Note: the PDK is modified. The flow below ran on IHP SG13G2 with a modified .lib file, in which the cells' delays, pin capacitances and power were randomly rescaled. The results are therefore not those of the original IHP SG13G2. The other PDK files (.lef, .gds, wire RC) are unchanged.

`src/rtl/adjacency_query_arbiter.sv`:
```
// Shares the adjacency_map query/reply port between NUM_REQ requesters, one
// query+reply-burst transaction at a time. Define ADJ_ARB_FIXED_PRIORITY_EN for fixed priority.
module adjacency_query_arbiter #(
    parameter int  NODE_WIDTH = 10,
    parameter int  NUM_REQ    = 2,
    localparam int IDX_W      = (NUM_REQ > 1) ? $clog2(NUM_REQ) : 1
) (
    input  logic                          clk,
    input  logic                          rst,
    input  logic [NUM_REQ-1:0]            req_query_valid,
    input  logic [NUM_REQ*NODE_WIDTH-1:0] req_query_data,
    output logic [NUM_REQ-1:0]            req_query_ready,
    output logic [NUM_REQ-1:0]            req_reply_valid,
    input  logic [NUM_REQ-1:0]            req_reply_ready,
    output logic                          req_reply_last,
    output logic [NODE_WIDTH-1:0]         req_reply_data,
    output logic                          req_reply_no_edges_found,
    input  logic                          map_query_ready,
    output logic                          map_query_valid,
    output logic [NODE_WIDTH-1:0]         map_query_data,
    output logic                          map_reply_ready,
    input  logic                          map_reply_valid,
    input  logic                          map_reply_last,
    input  logic [NODE_WIDTH-1:0]         map_reply_data,
    input  logic                          map_reply_no_edges_found,
    output logic [IDX_W-1:0]              grant_idx,
    output logic                          busy
);

    typedef enum logic [1:0] {
        IDLE  = 2'd0,
        ISSUE = 2'd1,
        REPLY = 2'd2
    } state_t;

    state_t                state_q, state_d;
    logic [IDX_W-1:0]      rr_ptr_q, rr_ptr_d;
    logic [IDX_W-1:0]      grant_q, grant_d;
    logic [NODE_WIDTH-1:0] query_q, query_d;
    logic [IDX_W-1:0]      rr_next;
    logic [IDX_W:0]        cand;
    logic                  win_found;
    logic [IDX_W-1:0]      win_idx;

    // In fixed-priority mode the pointer never moves, so the search always starts at 0.
`ifdef ADJ_ARB_FIXED_PRIORITY_EN
    assign rr_next = '0;
`else
    assign rr_next = (grant_q == IDX_W'(NUM_REQ - 1)) ? '0 : grant_q + 1'b1;
`endif

    // Rotating search: walk offsets from the far end so the nearest active request wins.
    always_comb begin
        win_found = 1'b0;
        win_idx   = '0;
        cand      = '0;
        for (int k = NUM_REQ - 1; k >= 0; k--) begin
            cand = {1'b0, rr_ptr_q} + (IDX_W + 1)'(k);
            cand = (cand >= (IDX_W + 1)'(NUM_REQ)) ? cand - (IDX_W + 1)'(NUM_REQ) : cand;
            if (req_query_valid[cand[IDX_W-1:0]]) begin
                win_found = 1'b1;
                win_idx   = cand[IDX_W-1:0];
            end else begin
                win_found = win_found;
            end
        end
    end

    // Next-state and handshake steering.
    always_comb begin
        state_d         = state_q;
        rr_ptr_d        = rr_ptr_q;
        grant_d         = grant_q;
        query_d         = query_q;
        req_query_ready = '0;
        req_reply_valid = '0;
        map_reply_ready = 1'b0;
        map_query_valid = 1'b0;
        case (state_q)
            IDLE: begin
                if (win_found) begin
                    req_query_ready[win_idx] = 1'b1;
                    query_d = req_query_data[win_idx*NODE_WIDTH +: NODE_WIDTH];
                    grant_d = win_idx;
                    state_d = ISSUE;
                end else begin
                    state_d = IDLE;
                end
            end
            ISSUE: begin
                map_query_valid = 1'b1;
                if (map_query_ready) begin
                    state_d = REPLY;
                end else begin
                    state_d = ISSUE;
                end
            end
            REPLY: begin
                req_reply_valid[grant_q] = map_reply_valid;
                map_reply_ready          = req_reply_ready[grant_q];
                // Either flag ends the burst; an empty list never carries last.
                if (map_reply_valid && req_reply_ready[grant_q] &&
                    (map_reply_last || map_reply_no_edges_found)) begin
                    rr_ptr_d = rr_next;
                    state_d  = IDLE;
                end else begin
                    state_d = REPLY;
                end
            end
            default: begin
                state_d = IDLE;
            end
        endcase
    end

    // State and transaction registers.
    always_ff @(posedge clk) begin
        if (rst) begin
            state_q  <= IDLE;
            rr_ptr_q <= '0;
            grant_q  <= '0;
            query_q  <= '0;
        end else begin
            state_q  <= state_d;
            rr_ptr_q <= rr_ptr_d;
            grant_q  <= grant_d;
            query_q  <= query_d;
        end
    end

    assign map_query_data           = query_q;
    assign req_reply_data           = map_reply_data;
    assign req_reply_last           = map_reply_last;
    assign req_reply_no_edges_found = map_reply_no_edges_found;
    assign grant_idx                = grant_q;
    assign busy                     = (state_q != IDLE);

endmodule

```
`config.mk`:
```
export PLATFORM = ihp-sg13g2
export DESIGN_NAME = adjacency_query_arbiter
export DESIGN_NICKNAME = d
export VERILOG_FILES = /design/src/rtl/adjacency_query_arbiter.sv
export SDC_FILE = /design/constraint.sdc
export NUM_CORES = 1
export LEC_CHECK = 0
export BUFFER_PORTS_ARGS = -buffer_cell sg13g2_buf_2
export CORE_UTILIZATION = 37
export CTS_CLUSTER_DIAMETER = 40
export DETAILED_ROUTE_END_ITERATION = 10
export GPL_ROUTABILITY_DRIVEN = 1
export HOLD_SLACK_MARGIN = 0.06
export LIB_FILES = /design/modified/sg13g2_stdcell_typ_1p20V_25C.lib
export MAX_ROUTING_LAYER = Metal4
export PLACE_DENSITY_LB_ADDON = 0.25
export SLEW_MARGIN = 20
export SYNTH_ARGS = -nofsm -noshare
export SYNTH_HDL_FRONTEND = slang
export SYNTH_SLANG_ARGS = --single-unit
```
`constraint.sdc`:
```
create_clock -name clk -period 1 [get_ports clk]
set_input_delay 0.05 -clock clk [delete_from_list [all_inputs] [get_ports clk]]
set_output_delay 0.05 -clock clk [all_outputs]
set_load 0.01 [all_outputs]
```
`ihp-sg13g2_excerpts/config.mk`:
```
# Some lines of ihp-sg13g2/config.mk
# The design's config.mk overrides what is set with ?=.
export DONT_USE_CELLS += \
sg13g2_lgcp_1 \
sg13g2_sighold \
sg13g2_slgcp_1 \
sg13g2_dfrbp_2
export IO_PLACER_V ?= Metal2
export IO_PLACER_H ?= Metal3
export MIN_ROUTING_LAYER    ?= Metal2
export MAX_ROUTING_LAYER    ?= Metal5
```
`ihp-sg13g2_excerpts/tech.lef`:
```
# Some lines of ihp-sg13g2/lef/sg13g2_tech.lef
LAYER Metal2
  TYPE ROUTING ;
  DIRECTION VERTICAL ;
  PITCH 0.48 ;
  WIDTH 0.20 ;
END Metal2
LAYER Metal3
  TYPE ROUTING ;
  DIRECTION HORIZONTAL ;
  PITCH 0.42 ;
  WIDTH 0.20 ;
END Metal3
LAYER Metal4
  TYPE ROUTING ;
  DIRECTION VERTICAL ;
  PITCH 0.48 ;
  WIDTH 0.20 ;
END Metal4
LAYER Metal5
  TYPE ROUTING ;
  DIRECTION HORIZONTAL ;
  PITCH 0.42 ;
  WIDTH 0.20 ;
END Metal5
# Some lines of ihp-sg13g2/lef/sg13g2_stdcell.lef
SITE CoreSite
  CLASS CORE ;
  SIZE 0.48 BY 3.78 ;
END CoreSite
```
`ihp-sg13g2_excerpts/setRC.tcl`:
```
# Some lines of ihp-sg13g2/setRC.tcl
# kohm/um and pF/um, for estimates until the routed wires are extracted.
set_layer_rc -layer Metal2 -resistance 2.53519E-03 -capacitance 1.69121E-04
set_layer_rc -layer Metal3 -resistance 1.54329E-03 -capacitance 1.82832E-04
set_layer_rc -layer Metal4 -resistance 6.31424E-04 -capacitance 1.66454E-04
set_layer_rc -layer Metal5 -resistance 6.84051E-04 -capacitance 8.57431E-05
set_wire_rc -signal -resistance 2.07259E-03 -capacitance 1.73072E-04
set_wire_rc -clock -resistance 2.48603E-03 -capacitance 1.44812E-04
```
`ihp-sg13g2_excerpts/modified/cells.lib`:
```
/* modified .lib: these are not the original PDK's values */
/* An excerpt, not the whole library; the values are the modified ones that the flow read. It holds,
   for a selection of cell families, the type with the most total area after synthesis. Some cells
   of the worst setup path after synthesis are included. Delay tables are given for some arcs of
   that path, cut to the rows and columns near its slews and loads. Where several tables fit an
   arc's edges, the slowest sets its delay; tables that set no delay on this path are left out. The
   other tables are samples, cut to their first index points. Everything else is left out. */
/* /design/modified/sg13g2_stdcell_typ_1p20V_25C.lib (modified) */
library (sg13g2_stdcell_typ_1p20V_25C) {
  delay_model : table_lookup;
  capacitive_load_unit (1,pf);
  leakage_power_unit : "1pW";
  time_unit : "1ns";
  voltage_unit : "1V";
  nom_voltage : 1.2;
  power_lut_template (POWER_7x7ds1) {
    variable_1 : input_transition_time;
    variable_2 : total_output_net_capacitance;
  }
  lu_table_template (TIMING_DELAY_7x7ds1) {
    variable_1 : input_net_transition;
    variable_2 : total_output_net_capacitance;
  }
  power_lut_template (passive_POWER_7x1ds1) {
    variable_1 : input_transition_time;
  }
  cell (sg13g2_a21oi_1) {
    area : 9.072;
    cell_leakage_power : 121.346;
    pin (Y) {
      direction : "output";
      function : "!((A1*A2)+B1)";
      timing () {
        related_pin : "B1";
        timing_sense : negative_unate;
        timing_type : combinational;
        when : "(A1 * !A2)";
        cell_rise (TIMING_DELAY_7x7ds1) {
          index_1 ("0.0186, 0.0966");
          index_2 ("0.001, 0.0234, 0.039");
          values ( \
            "0.0610675, 0.245477, 0.370475", \
            "0.0986344, 0.294104, 0.419444" \
          );
        }
      }
      internal_power () {
        related_pin : "B1";
        rise_power (POWER_7x7ds1) {
          index_1 ("0.0186, 0.0966");
          index_2 ("0.001, 0.0234, 0.039");
          values ( \
            "0.00229297, 0.00275047, 0.00270826", \
            "0.00223219, 0.00249601, 0.00254512" \
          );
        }
      }
    }
    pin (A1) {
      direction : "input";
      capacitance : 0.00400851;
    }
    pin (A2) {
      direction : "input";
      capacitance : 0.00405582;
    }
    pin (B1) {
      direction : "input";
      capacitance : 0.00382813;
    }
  }
  cell (sg13g2_and3_1) {
    area : 12.7008;
    cell_leakage_power : 306.524;
    pin (X) {
      direction : "output";
      function : "(A*B*C)";
      timing () {
        related_pin : "A";
        timing_sense : positive_unate;
        timing_type : combinational;
        cell_rise (TIMING_DELAY_7x7ds1) {
          index_1 ("0.0186, 0.0966, 0.174");
          index_2 ("0.001, 0.0234");
          values ( \
            "0.101587, 0.187024", \
            "0.137521, 0.223534", \
            "0.163679, 0.251427" \
          );
        }
      }
      internal_power () {
        related_pin : "C";
        rise_power (POWER_7x7ds1) {
          index_1 ("0.0186, 0.0966");
          index_2 ("0.001, 0.0234, 0.039");
          values ( \
            "0.007778, 0.0080562, 0.00806845", \
            "0.0076097, 0.00788942, 0.0078982" \
          );
        }
      }
    }
    pin (A) {
      direction : "input";
      capacitance : 0.00268786;
    }
    pin (B) {
      direction : "input";
      capacitance : 0.00266527;
    }
    pin (C) {
      direction : "input";
      capacitance : 0.00267383;
    }
  }
  cell (sg13g2_buf_1) {
    area : 7.2576;
    cell_leakage_power : 258.142;
    pin (X) {
      direction : "output";
      function : "A";
    }
    pin (A) {
      direction : "input";
      capacitance : 0.00310084;
    }
  }
  cell (sg13g2_buf_2) {
    area : 9.072;
    pin (X) {
      direction : "output";
      function : "A";
      timing () {
        related_pin : "A";
        timing_sense : positive_unate;
        timing_type : combinational;
        cell_rise (TIMING_DELAY_7x7ds1) {
          index_1 ("0.0966, 0.174");
          index_2 ("0.001, 0.0468, 0.078");
          values ( \
            "0.0907031, 0.159781, 0.202187", \
            "0.114201, 0.184716, 0.227187" \
          );
        }
      }
    }
    pin (A) {
      direction : "input";
      capacitance : 0.00358839;
    }
  }
  cell (sg13g2_dfrbpq_1) {
    area : 48.9888;
    cell_leakage_power : 770.879;
    pin (Q) {
      direction : "output";
      function : "IQ";
      timing () {
        related_pin : "CLK";
        timing_sense : non_unate;
        timing_type : rising_edge;
        cell_fall (TIMING_DELAY_7x7ds1) {
          index_1 ("0.0186, 0.0966, 0.174");
          index_2 ("0.001, 0.0234");
          values ( \
            "0.189771, 0.257215", \
            "0.23603, 0.303629", \
            "0.267128, 0.334692" \
          );
        }
      }
    }
    pin (CLK) {
      direction : "input";
      capacitance : 0.00351749;
      internal_power () {
        rise_power (passive_POWER_7x1ds1) {
          index_1 ("0.0186, 0.0966, 0.174");
          values ( \
            "0.00684902, 0.00660951, 0.00662588" \
          );
        }
      }
    }
    pin (D) {
      direction : "input";
      capacitance : 0.00180292;
    }
    pin (RESET_B) {
      direction : "input";
      capacitance : 0.00646006;
    }
    ff (IQ,IQN) {
      clear : "RESET_B'";
      clocked_on : "CLK";
      next_state : "D";
    }
  }
  cell (sg13g2_inv_1) {
    area : 5.4432;
    cell_leakage_power : 110.256;
    pin (Y) {
      direction : "output";
      function : "!(A)";
      timing () {
        related_pin : "A";
        timing_sense : negative_unate;
        timing_type : combinational;
        cell_fall (TIMING_DELAY_7x7ds1) {
          index_1 ("0.0186, 0.0966");
          index_2 ("0.001, 0.0234, 0.039");
          values ( \
            "0.0176966, 0.0642119, 0.0948811", \
            "0.0353189, 0.104886, 0.138379" \
          );
        }
      }
    }
    pin (A) {
      direction : "input";
      capacitance : 0.00295347;
    }
  }
  cell (sg13g2_mux2_1) {
    area : 18.144;
    cell_leakage_power : 376.899;
    pin (X) {
      direction : "output";
      function : "(!S*A0)+(S*A1)";
      timing () {
        related_pin : "A0";
        timing_sense : positive_unate;
        timing_type : combinational;
        cell_rise (TIMING_DELAY_7x7ds1) {
          index_1 ("0.0186, 0.0966");
          index_2 ("0.001, 0.0234, 0.039");
          values ( \
            "0.0762072, 0.144328, 0.187146", \
            "0.110464, 0.178905, 0.221816" \
          );
        }
      }
    }
    pin (A0) {
      direction : "input";
      capacitance : 0.0035591;
    }
    pin (A1) {
      direction : "input";
      capacitance : 0.0036923;
    }
    pin (S) {
      direction : "input";
      capacitance : 0.0064644;
    }
  }
  cell (sg13g2_nand3_1) {
    area : 9.072;
    cell_leakage_power : 122.059;
    pin (Y) {
      direction : "output";
      function : "!(A*B*C)";
      timing () {
        related_pin : "A";
        timing_sense : negative_unate;
        timing_type : combinational;
        cell_rise (TIMING_DELAY_7x7ds1) {
          index_1 ("0.0186, 0.0966");
          index_2 ("0.001, 0.0234");
          values ( \
            "0.0353537, 0.123354", \
            "0.068026, 0.182668" \
          );
        }
      }
    }
    pin (A) {
      direction : "input";
      capacitance : 0.00354212;
    }
    pin (B) {
      direction : "input";
      capacitance : 0.00370167;
    }
    pin (C) {
      direction : "input";
      capacitance : 0.00366438;
    }
  }
  cell (sg13g2_nor2_1) {
    area : 7.2576;
    cell_leakage_power : 93.7036;
    pin (Y) {
      direction : "output";
      function : "!(A+B)";
    }
    pin (A) {
      direction : "input";
      capacitance : 0.00456102;
    }
    pin (B) {
      direction : "input";
      capacitance : 0.00437859;
    }
  }
  cell (sg13g2_nor2_2) {
    area : 10.8864;
    pin (Y) {
      direction : "output";
      function : "!(A+B)";
      timing () {
        related_pin : "A";
        timing_sense : negative_unate;
        timing_type : combinational;
        cell_rise (TIMING_DELAY_7x7ds1) {
          index_1 ("0.0186, 0.0966");
          index_2 ("0.001, 0.0234, 0.039");
          values ( \
            "0.0405764, 0.109389, 0.156107", \
            "0.0646099, 0.141005, 0.188543" \
          );
        }
      }
    }
    pin (A) {
      direction : "input";
      capacitance : 0.00870498;
    }
    pin (B) {
      direction : "input";
      capacitance : 0.00840648;
    }
  }
  cell (sg13g2_o21ai_1) {
    area : 9.072;
    cell_leakage_power : 176.03;
    pin (Y) {
      direction : "output";
      function : "!((A1+A2)*B1)";
      timing () {
        related_pin : "A2";
        timing_sense : negative_unate;
        timing_type : combinational;
        cell_fall (TIMING_DELAY_7x7ds1) {
          index_1 ("0.0186, 0.0966");
          index_2 ("0.001, 0.0234, 0.039");
          values ( \
            "0.0397156, 0.13501, 0.199839", \
            "0.0631913, 0.170428, 0.236095" \
          );
        }
      }
    }
    pin (A1) {
      direction : "input";
      capacitance : 0.00384357;
    }
    pin (A2) {
      direction : "input";
      capacitance : 0.00380828;
    }
    pin (B1) {
      direction : "input";
      capacitance : 0.00365898;
    }
  }
  cell (sg13g2_or2_1) {
    area : 9.072;
    cell_leakage_power : 165.449;
    pin (X) {
      direction : "output";
      function : "(A+B)";
      timing () {
        related_pin : "A";
        timing_sense : positive_unate;
        timing_type : combinational;
        cell_rise (TIMING_DELAY_7x7ds1) {
          index_1 ("0.0186, 0.0966");
          index_2 ("0.001, 0.0234, 0.039");
          values ( \
            "0.0586214, 0.127235, 0.172405", \
            "0.0972716, 0.166429, 0.211655" \
          );
        }
      }
    }
    pin (A) {
      direction : "input";
      capacitance : 0.00340687;
    }
    pin (B) {
      direction : "input";
      capacitance : 0.00317003;
    }
  }
  cell (sg13g2_tiehi) {
    area : 7.2576;
    cell_leakage_power : 114.971;
    pin (L_HI) {
      direction : "output";
      function : "1";
    }
  }
}
```
# results with the modified .lib
## Use of the excerpt's cells after synthesis

Cells by type:

| cell type | count | area of all instances (µm²) |
|---|---|---|
| dfrbpq_1 | 14 | 685.8 |
| a21oi_1 | 17 | 154.2 |
| and3_1 | 9 | 114.3 |
| buf_1 | 13 | 94.3 |
| o21ai_1 | 6 | 54.4 |
| mux2_1 | 2 | 36.3 |
| nand3_1 | 4 | 36.3 |
| nor2_1 | 5 | 36.3 |
| nor2_2 | 2 | 21.8 |
| buf_2 | 2 | 18.1 |
| inv_1 | 3 | 16.3 |
| or2_1 | 1 | 9.1 |
| tiehi | 1 | 7.3 |
| other types (9) | 18 | 186.7 |
| all cells | 97 | 1471.3 |

## Slew, load and delay along the worst setup path after synthesis

Ideal clock, no wire load.

| start of the path | value |
|---|---|
| kind | flip-flop to flip-flop |
| launch clock arrival | 0.0000 ns |

Arcs:

| cell type | timing arc | transitions | input transition (ns) | load (pF) | arc delay (ns) | arrival at the output (ns) |
|---|---|---|---|---|---|---|
| dfrbpq_1 | CLK -> Q | rise -> fall | 0.0000 | 0.0233 | 0.2459 | 0.2459 |
| nor2_2 | B -> Y | fall -> rise | 0.0965 | 0.0155 | 0.1074 | 0.3533 |
| inv_1 | A -> Y | rise -> fall | 0.0940 | 0.0188 | 0.0893 | 0.4426 |
| nor2_2 | A -> Y | fall -> rise | 0.0670 | 0.0272 | 0.1405 | 0.5832 |
| buf_2 | A -> X | rise -> rise | 0.1341 | 0.0386 | 0.1594 | 0.7425 |
| o21ai_1 | A2 -> Y | rise -> fall | 0.0872 | 0.0037 | 0.0733 | 0.8158 |
| a21oi_1 | B1 -> Y | fall -> rise | 0.0490 | 0.0018 | 0.0824 | 0.8982 |

| at the end point | value |
|---|---|
| arrival | 0.8982 ns |
| data required time | 0.8395 ns |
| slack | -0.0587 ns |

# results with the modified .lib
==> report_table.html <==
<table>
<tr><th>Metric</th><th>Value</th></tr>
<tr><th colspan="2">Route</th></tr>
<tr><td>Number of search-and-repair iterations in the first detailed-routing pass</td><td>4</td></tr>
<tr><td>Final WL</td><td>4.05 mm</td></tr>
<tr><td>Routed via count</td><td>917</td></tr>
<tr><td>Post-detailed-route count of antenna-violating nets</td><td>0</td></tr>
<tr><td>Average via count per standard cell</td><td>4.98</td></tr>
<tr><td>Detailed router's first-iteration violation count</td><td>53</td></tr>
<tr><td>Number of remaining DRC errors</td><td>0</td></tr>
<tr><td>Wire length per cell</td><td>22.0 um</td></tr>
<tr><th colspan="2">Yosys</th></tr>
<tr><td>Share of Yosys cell area claimed by the top area cell type</td><td>46.6%</td></tr>
<tr><td>Sequential fraction of the synthesis area</td><td>46.6%</td></tr>
<tr><td>Top cell type by total area after synthesis</td><td>dfrbpq_1</td></tr>
<tr><td>Distinct cells, synth</td><td>22</td></tr>
<tr><td>Post-synthesis instance total</td><td>97</td></tr>
<tr><td>Synthesized area divided by synthesized cell count</td><td>15.2 um2</td></tr>
<tr><td>Predominant post-synthesis flop cell</td><td>dfrbpq_1</td></tr>
<tr><td>Synthesis-stage register bit count</td><td>14</td></tr>
<tr><td>Most instantiated library cell after synthesis</td><td>a21oi_1</td></tr>
<tr><td>Post-synthesis instance area</td><td>1470 um2</td></tr>
<tr><td>Most common library cells after synthesis</td><td>a21oi_1, dfrbpq_1, buf_1, and3_1, o21ai_1</td></tr>
<tr><td>Largest cells by area after synthesis</td><td>dfrbpq_1, a21oi_1, and3_1, buf_1, o21ai_1</td></tr>
<tr><td>Synthesis Warnings</td><td>1</td></tr>
<tr><th colspan="2">Critical path</th></tr>
<tr><td>Reg2Reg Capture Point</td><td>map_query_data[3]</td></tr>
<tr><td>Crit-path max FO</td><td>6</td></tr>
<tr><td>Logic depth of the worst register-to-register path</td><td>4</td></tr>
<tr><td>Worst setup EP type</td><td>flip-flop</td></tr>
<tr><td>Class of the most critical setup path</td><td>reg -&gt; reg</td></tr>
<tr><td>Worst-case register-to-register setup slack</td><td>-0.14 ns</td></tr>
<tr><td>Crit path DAT</td><td>1.15 ns</td></tr>
<tr><td>Worst setup SP type</td><td>flip-flop</td></tr>
<tr><td>Required time at the endpoint of the critical path</td><td>1.01 ns</td></tr>
<tr><td>Source of the worst register-to-register timing path</td><td>rr_ptr_q</td></tr>
<tr><th colspan="2">STA</th></tr>
<tr><td>Crit path time final</td><td>1.14 ns</td></tr>
<tr><td>Count of endpoints failing hold in the final timing report</td><td>0</td></tr>
<tr><td>Final WS setup</td><td>-0.142 ns</td></tr>
<tr><td>Highest achievable clock rate</td><td>0.876 GHz</td></tr>
<tr><td>Part of the cycle the worst path needs</td><td>114%</td></tr>
<tr><td>Max-slew violations</td><td>0</td></tr>
<tr><td>Post-Route Setup TNS</td><td>-1.34 ns</td></tr>
<tr><td>Number of endpoints failing setup at the final stage</td><td>15</td></tr>
<tr><td>Worst-case headroom to the max-slew limit</td><td>91.7%</td></tr>
<tr><td>Worst clock skew</td><td>0.00863 ns</td></tr>
<tr><td>Unrepaired setup endpoints after global routing</td><td>true</td></tr>
<tr><td>Max-fanout violation count</td><td>0</td></tr>
<tr><td>Slew at the pin closest to its max-slew limit</td><td>0.208 ns</td></tr>
<tr><th colspan="2">Clock tree</th></tr>
<tr><td>Latest clock arrival within the worst-skew pair</td><td>0.18 ns</td></tr>
<tr><td>Number of buffers between clock root and the deepest sink</td><td>2</td></tr>
<tr><td>Worst-path clk slew</td><td>0.10 ns</td></tr>
<tr><td>CTS tree</td><td>built</td></tr>
<tr><td>TritonCTS Buffers</td><td>3</td></tr>
<tr><td>Root Driver</td><td>buf_2</td></tr>
<tr><td># H-tree levels</td><td>1</td></tr>
<tr><td># clock sinks</td><td>14</td></tr>
<tr><th colspan="2">Floorplan</th></tr>
<tr><td>Die H</td><td>98.1 um</td></tr>
<tr><td>Starting utilization of the core area</td><td>39.0%</td></tr>
<tr><td>DIE WIDTH</td><td>98.1 um</td></tr>
<tr><td>Core footprint</td><td>3770 um2</td></tr>
<tr><td>Floorplan die area</td><td>9620 um2</td></tr>
<tr><td>Top-level port count</td><td>70</td></tr>
<tr><td>Std-Cell Rows</td><td>16</td></tr>
<tr><td>Number of well-tap cells placed</td><td>0</td></tr>
<tr><th colspan="2">Outcome</th></tr>
<tr><td>Failing checks</td><td>negative setup slack</td></tr>
<tr><td>Outcome</td><td>complete, but fails checks</td></tr>
<tr><th colspan="2">Min path</th></tr>
<tr><td>Worst hold path depth</td><td>0</td></tr>
<tr><td>Start point of the worst min-delay path</td><td>map_reply_data[1]</td></tr>
<tr><td>Sink of the worst hold path</td><td>req_reply_data[1]</td></tr>
<tr><td>Type of the tightest min-delay check</td><td>in -&gt; out</td></tr>
<tr><th colspan="2">Final layout</th></tr>
<tr><td>Share of post-route cells with drive strength above 1</td><td>44.6%</td></tr>
<tr><td>Net count reported at finish</td><td>225</td></tr>
<tr><td>Diodes inserted</td><td>0</td></tr>
<tr><td>Layout overhead on the synthesized area</td><td>57.1%</td></tr>
<tr><td>Final core utilization</td><td>61.3%</td></tr>
<tr><th colspan="2">Placement</th></tr>
<tr><td>Total of buffers placed on input and output ports</td><td>49</td></tr>
<tr><td>Half-perimeter wire length after detailed placement</td><td>3.31 mm</td></tr>
<tr><td>Routability-driven placement congestion ratio</td><td>0.665</td></tr>
<tr><th colspan="2">Global route</th></tr>
<tr><td>First-pass GRT wire length</td><td>6.16 mm</td></tr>
<tr><td>Pin count of the biggest net entering global routing</td><td>9</td></tr>
<tr><td>All-Layer GR Usage</td><td>8.17%</td></tr>
<tr><td>GR Overflow Total</td><td>0</td></tr>
<tr><td>Initial antenna violation count</td><td>0</td></tr>
<tr><td>Vias in the first global route</td><td>984</td></tr>
<tr><th colspan="2">Power</th></tr>
<tr><td>Static leakage</td><td>206 nW</td></tr>
<tr><td>Pwr per Cell Area</td><td>489 nW/um2</td></tr>
<tr><td>Largest voltage drop on the vdd net</td><td>7.21 mV</td></tr>
<tr><th colspan="2">Job</th></tr>
<tr><td>Number of maximum-capacitance constraint violations</td><td>0</td></tr>
</table>
[sequential cells by signal (all words and copies together), names as in the netlist]
register        cells
rr_ptr_q            1
grant_idx           1
state_q             2
map_query_data     10
[metrics by stage]
step | setup WS, ns | std cells | area (um2) | power (mW) | hold slack, ns
2_1_floorplan | -0.0395 | 110 | 1590 | 0.701 | 0.165
3_3_place_gp | -0.0703 | 163 | 2070 | 0.846 | 0.100
3_5_place_dp | -0.118 | 163 | 2070 | 0.855 | 0.100
4_1_cts | -0.142 | 178 | 2210 | 1.11 | 0.100
5_1_grt | -0.218 | 184 | 2310 | 1.20 | 0.100
6_report | -0.142 | 184 | 2310 | 1.13 | 0.100
[cells in the final DEF, fill, tap and decap left out, drive strengths merged]
master	Yosys	routed
buf	15	88
a21oi	17	17
tiehi	1	14
dfrbpq	14	14
and3	9	9
nor2	7	7
o21ai	6	6
a22oi	5	5
nand3	4	4
inv	3	4
nand2	4	4
nand2b	3	3
and2	2	2
mux2	2	2
nor2b	2	2
or2	1	1
nand4	1	1
a221oi	1	1
[repair_timing]
action                     in CTS  in global routing
cloned                          0                  0
setup buffers                  12                  6
hold buffers                    0                  0
resized for setup               5                 12
pin swaps                      10                 13
setup endpoints to repair      18                 19
[how the worst max path moves through the flow]
stage | slack (ns) | to | from
2_1_floorplan | -0.04 | map_query_data[0] | rr_ptr_q
3_3_place_gp | -0.07 | map_query_data[2] | state_q[1]
3_5_place_dp | -0.12 | map_query_data[3] | state_q[1]
4_1_cts | -0.14 | req_query_ready[0] | state_q[0]
5_1_grt | -0.22 | map_query_data[7] | rr_ptr_q
6_report | -0.14 | map_query_data[3] | rr_ptr_q
[logic make-up (layout without fill, tap and decap cells)]
logic type             after synthesis  in the layout  share of synthesized area [%]
and+or+nand+nor                     33             33                           22.8
AOI/OAI and AO/OA                   29             29                           18.9
buffers and inverters               18             92                           8.76
DFF                                 14             14                           46.6
muxes                                2              2                           2.47
other                                1             14                          0.493
[worst max-delay path: stages, from the launching register on]
cell and delay, ns:
dfrbpq_1 0.27, nand2b_2 0.16, and3_2 0.25, a22oi_1 0.12, a21oi_1 0.15
[metal layers]
layer / share of wire (%) / up-vias / GRT usage [%] / wire length [um]
Metal4: 1.9 / 0 / 0.104 / 75
Metal5: 0 / - / - / 0
Metal1: - / 499 / - / -
Metal3: 40 / 25 / 8.24 / 1630
Metal2: 58 / 393 / 16.1 / 2340
[layout make-up]
type                            count  area [um2]
Tie cell                           14         102
Fill cell                         211        1460
Inverter                            3        18.1
Clock inverter                      1        5.44
Timing Repair Buffer               85         797
Sequential cell                    14         691
Clock buffer                        3        27.2
Multi-Input combinational cell     64         671
[power breakdown]
| group | internal (mW) | total [mW] | switching, mW |
|---|---|---|---|
| combinational | 0.209 | 0.393 | 0.184 |
| sequential | 0.507 | 0.530 | 0.0229 |
| clock | 0.0737 | 0.208 | 0.134 |
Note: power is estimated with default switching activity, not from simulation.
